## config.mk

```make
export PLATFORM = asap7
export DESIGN_NAME = mpmc10_strip_seq
export DESIGN_NICKNAME = d
export VERILOG_FILES = /design/src/rtl/mpmc10_strip_seq.sv
export SDC_FILE = /design/constraint.sdc
export NUM_CORES = 1
export LEC_CHECK = 0
export ABC_AREA = 1
export BUFFER_PORTS_ARGS = -buffer_cell BUFx4_ASAP7_75t_R
export CORE_MARGIN = 2
export CORE_UTILIZATION = 35
export CORNER = TC
export DETAILED_ROUTE_END_ITERATION = 7
export HOLD_SLACK_MARGIN = 5.0
export PLACE_DENSITY_LB_ADDON = 0.05
export REMOVE_ABC_BUFFERS = 1
export SLEW_MARGIN = 20
export SYNTH_ARGS = -nofsm -noshare
export SYNTH_HDL_FRONTEND = slang
export SYNTH_SLANG_ARGS = --single-unit
```

## constraint.sdc

```tcl
# times in ps, capacitances in fF
create_clock -name clk -period 490 [get_ports clk]
set_clock_uncertainty 20 [all_clocks]
set_input_delay 73.5 -clock clk [delete_from_list [all_inputs] [get_ports clk]]
set_output_delay 73.5 -clock clk [all_outputs]
set_load 1 [all_outputs]
```

## src/rtl/mpmc10_strip_seq.sv

```systemverilog
// mpmc10_strip_seq: read-burst sequencer for the mpmc10 memory controller.
// Issues num_strips+1 strip read commands to the MIG application interface,
// stepping the address by one strip per accepted command, counts returning
// read-data beats, and pulses done once the last strip has arrived.
// Optional no-progress watchdog: define MPMC10_STRIP_TIMEOUT_EN.
module mpmc10_strip_seq #(
  parameter int unsigned ADDR_W      = 32,
  parameter int unsigned STRIP_BYTES = 16,
  parameter int unsigned TIMEOUT     = 1023
) (
  input  logic              clk,
  input  logic              rst,
  input  logic              start,
  input  logic [ADDR_W-1:0] addr,
  input  logic [5:0]        num_strips,
  output logic              busy,
  output logic              app_en,
  output logic [2:0]        app_cmd,
  output logic [ADDR_W-1:0] app_addr,
  input  logic              app_rdy,
  input  logic              app_rd_data_valid,
  output logic [5:0]        req_cnt,
  output logic [5:0]        resp_cnt,
  output logic              done,
  output logic              timeout
);

  localparam int unsigned Shift = $clog2(STRIP_BYTES);

  localparam logic [1:0] StIdle  = 2'd0;
  localparam logic [1:0] StIssue = 2'd1;
  localparam logic [1:0] StWait  = 2'd2;
  localparam logic [1:0] StDone  = 2'd3;

  logic [1:0]        state_q, state_d;
  logic [ADDR_W-1:0] base_q, base_d;
  logic [5:0]        nstr_q, nstr_d;
  logic [5:0]        req_q, req_d;
  logic [5:0]        resp_q, resp_d;
  logic              timeout_q, timeout_d;
  logic              wd_fire;
  logic              active;

  // Sub-strip address bits are discarded when the base is captured.
  logic [Shift-1:0]  unused_addr_lo;
  assign unused_addr_lo = addr[Shift-1:0];

  assign active = (state_q == StIssue) || (state_q == StWait);

`ifdef MPMC10_STRIP_TIMEOUT_EN
  localparam int unsigned WdW = ($clog2(TIMEOUT + 1) > 10) ? $clog2(TIMEOUT + 1) : 10;

  logic [WdW-1:0] wd_q, wd_d;
  logic           progress;

  // No-progress counter: cleared by start, an accepted command or a data beat.
  always_comb begin
    wd_d     = wd_q;
    progress = ((state_q == StIssue) && app_rdy) || app_rd_data_valid;
    if ((state_q == StIdle) && start) begin
      wd_d = '0;
    end else if (active) begin
      wd_d = progress ? '0 : wd_q + 1'b1;
    end
  end

  assign wd_fire = active && (wd_q == WdW'(TIMEOUT));

  // Watchdog counter register.
  always_ff @(posedge clk) begin
    if (rst) begin
      wd_q <= '0;
    end else begin
      wd_q <= wd_d;
    end
  end
`else
  logic unused_timeout_param;
  assign unused_timeout_param = ^TIMEOUT;
  assign wd_fire = 1'b0;
`endif

  // Next-state, capture and strip counting.
  always_comb begin
    state_d   = state_q;
    base_d    = base_q;
    nstr_d    = nstr_q;
    req_d     = req_q;
    resp_d    = resp_q;
    timeout_d = timeout_q;

    // Beats only count while a burst is in flight; saturate at nstr.
    if (active && app_rd_data_valid && (resp_q != nstr_q)) begin
      resp_d = resp_q + 6'd1;
    end

    case (state_q)
      StIdle: begin
        if (start) begin
          base_d    = {addr[ADDR_W-1:Shift], {Shift{1'b0}}};
          nstr_d    = num_strips;
          req_d     = '0;
          resp_d    = '0;
          timeout_d = 1'b0;
          state_d   = StIssue;
        end
      end
      StIssue: begin
        if (app_rdy) begin
          if (req_q == nstr_q) begin
            state_d = StWait;
          end else begin
            req_d = req_q + 6'd1;
          end
        end
      end
      StWait: begin
        // The final-strip beat is only honoured here; in ISSUE it is ignored.
        if (app_rd_data_valid && (resp_q == nstr_q)) begin
          state_d = StDone;
        end
      end
      StDone: begin
        state_d = StIdle;
      end
      default: begin
        state_d = StIdle;
      end
    endcase

    if (wd_fire) begin
      state_d   = StDone;
      timeout_d = 1'b1;
    end
  end

  // State and counter registers.
  always_ff @(posedge clk) begin
    if (rst) begin
      state_q   <= StIdle;
      base_q    <= '0;
      nstr_q    <= '0;
      req_q     <= '0;
      resp_q    <= '0;
      timeout_q <= 1'b0;
    end else begin
      state_q   <= state_d;
      base_q    <= base_d;
      nstr_q    <= nstr_d;
      req_q     <= req_d;
      resp_q    <= resp_d;
      timeout_q <= timeout_d;
    end
  end

  // Outputs decode registers only; nothing from app_rdy/app_rd_data_valid.
  assign busy     = (state_q != StIdle);
  assign app_en   = (state_q == StIssue);
  assign done     = (state_q == StDone);
  assign app_cmd  = 3'b001;
  assign app_addr = base_q + (ADDR_W'(req_q) << Shift);
  assign req_cnt  = req_q;
  assign resp_cnt = resp_q;
  assign timeout  = timeout_q;

endmodule
```

== Word-level counts from Yosys, hierarchy flattened ==
Cells that the tools add are included.
Operators by class
  add/subtract/negate cells: 3
  eq/ne operators: 11
  multiplexer cells: 12
  reduce and logical (&&, ||, !) cells: 10
Operators with widths (number)
  $mux 6: 6
  $add 32x10->32: 1
  $add 6x1->6 const B: 2
  $eq 6x6->1: 2
  $pmux 6 s2: 1
  $mux 2: 4
  $pmux 2 s4: 1
  $reduce_and 4->1: 2
  $ne 2x1->1 const B: 3
  $ne 6x6->1: 1
  $eq 2x2->1 const B: 2
  $ne 2x2->1 const B: 2
  $reduce_bool 2->1: 2
  $logic_and 1x1->1: 3
  $eq 2x1->1 const B: 1
  $logic_not 2->1: 1
  $reduce_and 2->1: 1
  $logic_or 1x1->1: 1
Storage, ports and cells
  register bits: 48
  logic and storage cells: 41

== Logic depth before layout (Yosys ltp) ==
Gate-level depths: netlist (run 1).
  depth after elaboration: 7
  gate-level depth with buffers: 9
  depth with buffers taken out: 8

== Least setup slack after synthesis (run 1) ==
OpenSTA, ideal clock, no wires.
  kind: register -> output
  from: reg base_q[5]
  to: out app_addr[18]
  data arrival time: 278.9 ps
  setup slack: 117.6 ps
  stages on the path, launching flop included: 9
  path through: DFFHQNx1 -> INVx1 -> FAx1 -> INVx1 -> NAND2x2 -> NOR2x1 -> OAI21x1 -> NOR3x1 -> XOR2x2
On the way
  word-level cells in the longest chain between the ends: 1
Ends and longest elaborated chain
  start: declaration: RTL line 36  | logic [ADDR_W-1:0] base_q, base_d;
  start signal: assignment: RTL line 148  | base_q <= base_d;
  $add 32x10->32: RTL line 161  | assign app_addr = base_q + (ADDR_W'(req_q) << Shift);
  end: declaration: RTL line 19  | output logic [ADDR_W-1:0] app_addr,
No other way between the ends.

== Final worst setup path (run 1) ==
  from: reg base_q[5]
  to: out app_addr[26]
The elaborated chain is that of the path after synthesis.

==> impl_metrics.toml, run 1 <==
[setup_path]
regToRegStartpoint = "state_q[0]"
crit_required_ps = 397
critPathLaunch = "base_q[5]"
worstSetupEndpointType = "output port"
r2r_slack_ps = 128
arrival_ps = 376
path_max_fanout = 6
critical_path_class = "reg2out"
startpoint_type = "register"

[drt]
vias_per_cell = 6.052
vias = 3468
firstDrtPassIters = 2
maxUsedRoutingLayer = "M5"
wire_per_inst_um = 2.016
wl_m4_um = 96
drc = 0
wl_m3_um = 536
routed_wl_um = 1155
m2Wirelength_um = 467
drt-initial-drc-count = 33
ant_nets = 0

[synthesis]
yosysSeqAreaShare_pct = 27.07
syn_inst = 412
netlist_top_cells_area = "DFFHQNx1 27%, OA21x2 11%, XOR2x2 8.1%, AOI21x1 7.2%, NOR2x1 6.8%"
synth_warnings = 1
synth_top_area_cell = "DFFHQNx1"
synthFlopType = "DFFHQNx1"
synth_area_sq_um = 51.70
async_flop_share_pct = 0
ys_ff_latch = 48
yosys.area.top_type_share_pct = 27.07
syn_avg_cell_area_sq_um = 0.1255
ys_types = 35

[cts]
root_buffer = "BUFx4"
htree_levels = 2
clock_latency_ps = 63
cts_buffer_depth = 2
cts_tree = "done"
cts.sinks = 48
clkTransAtPathRegs_ps = 34
cts_buffers = 5
cts_resized = 0

[power_and_ir_drop]
powerDensity_mw_per_mm2 = 9989
ir_drop_uv = 2672
total_leakage_power_nw = 56.22

[timing]
slew_viol_final = 0
slew-limit-headroom_pct = 38.05
tns_ps = 0
fin_ws_ps = 20.20
rsz0062_at_grt = "no"
setup_viol = 0
finalHoldViolations = 0
fmaxAchievable_ghz = 2.129
period_share_pct = 95.88
period_minus_slack_ps = 469.8
worst_pin_slew_ps = 198.2

[die]
fp-row-count = 44
dieWidth_um = 16.15
die_y_um = 16.15
ios = 94
initial_core_util_pct = 35.98
dieArea_sq_um = 260.9
coreArea_sq_um = 143.7

[placed_design]
dp_slack_ps = 70.20
dp_hpwl_um = 930.7
port_buffers = 81
place_congestion = 0.5075

[grt]
track_usage_pct = 5.495
grt_max_degree = 49
grt_first_pass_wirelength_um = 1827
grt.overflow.total = 0
grt_pass1_vias = 3483

[worst_hold_path]
hold_start = "num_strips[3]"
min_path_type = "in2reg"

[outcome]
status = "complete, no violations"

[finish]
drive_gt1_share_pct = 44.95
num-fill-cells = 796
final_cell_mix = "86 x BUFx4, 57 x OA21x2, 48 x DFFHQNx1"
layout.cells.most_common = "BUFx4"
layout.nets = 528
multi_input_area_sq_um = 32.79
syn_to_final_growth_pct = 20.22
antenna_cells_inserted = 0
regArea_sq_um = 14.00

[flow_run]
maxCapViolations = 0
kinds of logic (layout without fill, tap and decap cells):
logic type                 count (synthesis)  in the layout  share of synthesized area (%)
adders and majority gates                  1              1                         0.3948
AOI/OAI and AO/OA                        114            114                          24.25
other                                      2              8                         0.1692
xor gates and xnor gates                  41             41                          12.94
buffers and inverters                     81            148                          9.334
DFF                                       48             48                          27.07
and+or+nand+nor                          125            125                          25.83
registers in the layout, summed over array words and instances, names as in the netlist:
register and cells:
base_q 28, nstr_q 6, resp_cnt 6, state_q 2, req_cnt 6
repair_timing:
action | in CTS | in global routing
hold buffers | 0 | 0
setup buffers | 1 | 0
endpoints found under the setup margin | 2 | 0
layout make-up:
cell class | count | share of cell area [%]
Clock buffer | 7 | 1.853
Tie cell | 8 | 0.5630
Timing Repair Buffer | 85 | 13.96
Tap cell | 88 | 4.129
Multi-Input combinational cell | 281 | 52.76
Clock inverter | 1 | 0.1173
Sequential cell | 48 | 22.52
Inverter | 55 | 4.105
where the power goes:
part	switching (W)	total, W	leakage, nW	internal, W
Combinational	0.000157	0.000321	43.8	0.000165
Sequential	0.0000413	0.000209	10.8	0.000168
Clock	0.0000423	0.0000906	1.70	0.0000482
worst paths after layout:
kind,endpoint,cells past startpoint
worst max-delay path,app_addr[26],10
worst max register to register,nstr_q[0],5
worst min-delay path,nstr_q[3],2
worst min register to register,base_q[31],2
per-stage QoR:
| step | instances | area, sq um | hold slack [ps] | power [W] | util [%] |
|---|---|---|---|---|---|
| after floorplan | 392 | 49.67 | 48.21 | 0.0004515 | - |
| after global placement | 564 | 60.78 | 55.16 | 0.0005398 | 42.30 |
| after detailed placement | 564 | 60.78 | 55.30 | 0.0005407 | 42.30 |
| after CTS | 573 | 62.15 | 15.69 | 0.0006287 | 43.25 |
| after global routing | 573 | 62.15 | 10.17 | 0.0006492 | 43.25 |
| final | 573 | 62.15 | 15.05 | 0.0006208 | 43.25 |
routing by layer:
layer	vias up	track usage, %
M3	144	10.72
M5	0	2.138
M2	1831	11.39
M6	0	0
M7	-	0
M4	48	2.534
M1	1445	-
worst max-delay path, stage by stage (launching register included):
cell and delay [ps]:
DFFHQNx1 75, INVx1 31, FAx1 30, INVx1 24, NAND2x2 20, NOR2x1 14, OAI21x1 16, BUFx6f 23
NOR3x1 18, XOR2x2 38, BUFx4 23
cell usage after synthesis (3+ instances only):
library cell   n
AO21x1         6
XOR2x1         8
NAND3x1       11
INVx2          7
NOR3x1         6
BUFx3          4
AND2x2         9
NAND2x2        6
NOR2x1        40
XOR2x2        26
AND2x4         3
NAND2x1       16
AND3x1        18
OA21x2        57
AOI21x1       32
AND4x1         5
AOI211x1       3
INVx1         47
DFFHQNx1      48
XNOR2x2        7
BUFx2         17
BUFx6f         4
OAI21x1       12
NOR2x2         6
Power figures use the tool's default switching activity.
==> run 2: changes to the inputs <==
--- a/config.mk
+++ b/config.mk
@@ -5,8 +5,10 @@
 export SDC_FILE = /design/constraint.sdc
 export NUM_CORES = 1
 export LEC_CHECK = 0
-export ABC_AREA = 1
+export ABC_AREA = 0
 export BUFFER_PORTS_ARGS = -buffer_cell BUFx4_ASAP7_75t_R
+export CELL_PAD_IN_SITES_DETAIL_PLACEMENT = 1
+export CELL_PAD_IN_SITES_GLOBAL_PLACEMENT = 1
 export CORE_MARGIN = 2
 export CORE_UTILIZATION = 35
 export CORNER = TC
==> impl_metrics.toml, run 2 <==
[timing]
holdWs_ps = 12.62
finalHoldViolations = 0
setup_viol = 0
worst_pin_slew_ps = 119.5
rsz0062_at_grt = "no"
tns_ps = 0
period_minus_slack_ps = 470.3
slew_viol_final = 0
slew-limit-headroom_pct = 62.65
fmaxAchievable_ghz = 2.126
period_share_pct = 95.98
fin_ws_ps = 19.72

[grt]
grt_pass1_vias = 3360
grt.overflow.total = 0
grt_first_pass_wirelength_um = 1804
grt_max_degree = 32
track_usage_pct = 5.854

[placed_design]
dp_slack_ps = 59.11
place_congestion = 0.5341
dp_hpwl_um = 903.4
port_buffers = 81

[setup_path]
r2r_slack_ps = 139
worstSetupEndpointType = "output port"
critical_path_class = "reg2out"
startpoint_type = "register"
arrival_ps = 377
path_max_fanout = 9
crit_required_ps = 397
worst_r2r_path_depth = 5

[finish]
syn_to_final_growth_pct = 23.47
layout.cells.most_common = "BUFx4"
utilization_pct = 45.03
antenna_cells_inserted = 0
layout.nets = 472
final_cell_mix = "86 x BUFx4, 46 x DFFHQNx1, 38 x OA211x2"
top_register = "base_q"
drive_gt1_share_pct = 46.39
largest_reg_flops = 28

[power_and_ir_drop]
powerDensity_mw_per_mm2 = 6550
clockPowerShare_pct = 28.3
total_leakage_power_nw = 52.32
pwr-share-seq_pct = 41.0
ir_drop_uv = 2068
combPwrFrac_pct = 30.7
swShare_pct = 28.93
internal_power_w = 0.0002631
power.total_w = 0.0003703
p_sw_w = 0.0001071

[flow_run]
maxCapViolations = 0

[cts]
root_buffer = "BUFx4"
clock_latency_ps = 62
clkTransAtPathRegs_ps = 28
cts_tree = "done"
cts.sinks = 48
cts_hold_buf = 0
cts_buffer_depth = 2
cts_buffers = 5
htree_levels = 2

[synthesis]
syn_inst = 357
synthFlopType = "DFFHQNx1"
synth_warnings = 1
syn_avg_cell_area_sq_um = 0.1282
synth_area_sq_um = 45.78
synth_most_common_cell = "DFFHQNx1"
netlist_top_cells_area = "DFFHQNx1 31%, OA211x2 9.7%, XOR2x2 8.4%, NAND2x1 6.7%, OR3x1 5.4%"
ys_types = 39
yosysSeqAreaShare_pct = 30.57
yosys.area.top_type_share_pct = 30.57
async_flop_share_pct = 0
synth_common_cells = "48 x DFFHQNx1, 38 x OA211x2, 35 x NAND2x1"
synth_top_area_cell = "DFFHQNx1"
ys_ff_latch = 48

[die]
die_y_um = 15.44
dieWidth_um = 15.44
initial_core_util_pct = 36.47
ios = 94
fp-row-count = 41
dieArea_sq_um = 238.3
coreArea_sq_um = 125.5

[drt]
routed_wl_um = 1141
wl_m3_um = 516
wire_per_inst_um = 2.233
drt-initial-drc-count = 93
drc = 0
vias_per_cell = 6.755
ant_nets = 0
firstDrtPassIters = 2
m2Wirelength_um = 469
wl_m4_um = 98
vias = 3452

[worst_hold_path]
whs_path_depth = 2
min_path_type = "in2reg"

[outcome]
status = "complete, no violations"
## run 2: cell count changes after synthesis, moves of 22 or more
cell	previous run	this run
INVx1	47	25
NOR2x1	40	13
OR3x1	2	28
OA21x2	57	5
OA211x2	0	38
AOI21x1	32	4
## run 2: power groups by stage
stage	Combinational, W	Sequential (W)	Clock [W]
finish	0.000114	0.000152	0.000105
global route	0.000121	0.000153	0.000110
CTS	0.000116	0.000152	0.000107
detailed placement	0.000115	0.000157	0
global placement	0.000114	0.000157	0
floorplan	0.0000764	0.000155	0
## run 2: cells by family (layout without fill, tap and decap cells)
family	count (synthesis)	in the layout	share of synthesized area, %
XOR/XNOR	35	35	12.26
adder cells (fa/ha/maj)	3	3	1.019
AO/OA/AOI/OAI	81	81	21.40
AND/OR/NAND/NOR	128	128	25.96
buffers and inverters	60	126	8.599
flip-flops	48	48	30.57
other	2	8	0.1911
## run 2: what timing repair did
action,4_1_cts,5_1_grt
gates resized for setup,1,2
setup buffers,2,2
endpoints found under the setup margin,6,5
pin swaps,0,1
## run 2: layer usage
layer / global-route usage, % / up-vias / share of wire (%)
M4: 3.154 / 49 / 8.6
M3: 10.95 / 154 / 45
M6: 0 / 0 / 0
M5: 2.199 / 0 / 5.0
M2: 12.41 / 1866 / 41
M1: - / 1383 / -
M7: 0 / - / 0
## run 2: worst paths after layout
path | from | end
worst max-delay path | req_cnt[1] | app_addr[30]
worst min-delay path | rst | state_q[1]
worst max register to register | state_q[0] | base_q[20]
worst min register to register | resp_cnt[4] | resp_cnt[4]
## run 2: metrics by stage
stage | cell area [sq um] | cells
finish | 56.53 | 511
global route | 56.53 | 511
CTS | 56.26 | 509
detailed placement | 54.53 | 499
global placement | 54.53 | 499
floorplan | 43.38 | 331
## run 2: area by class of cell
cell class | instances | area, sq um
Fill cell | 818 | 69.01
Multi-Input combinational cell | 247 | 27.82
Clock buffer | 8 | 1.502
Tap cell | 82 | 2.391
Timing Repair Buffer | 90 | 9.171
Inverter | 28 | 1.268
Sequential cell | 48 | 14.03
Tie cell | 8 | 0.3499
## run 2: worst max-delay path, stage by stage (launching register included)
cell and delay [ps]:
DFFHQNx1 62, INVx1 29, FAx1 33, OAI21x1 18
AO221x1 38, NAND2x2 21, OR5x1 53, XOR2x2 36
BUFx4 24
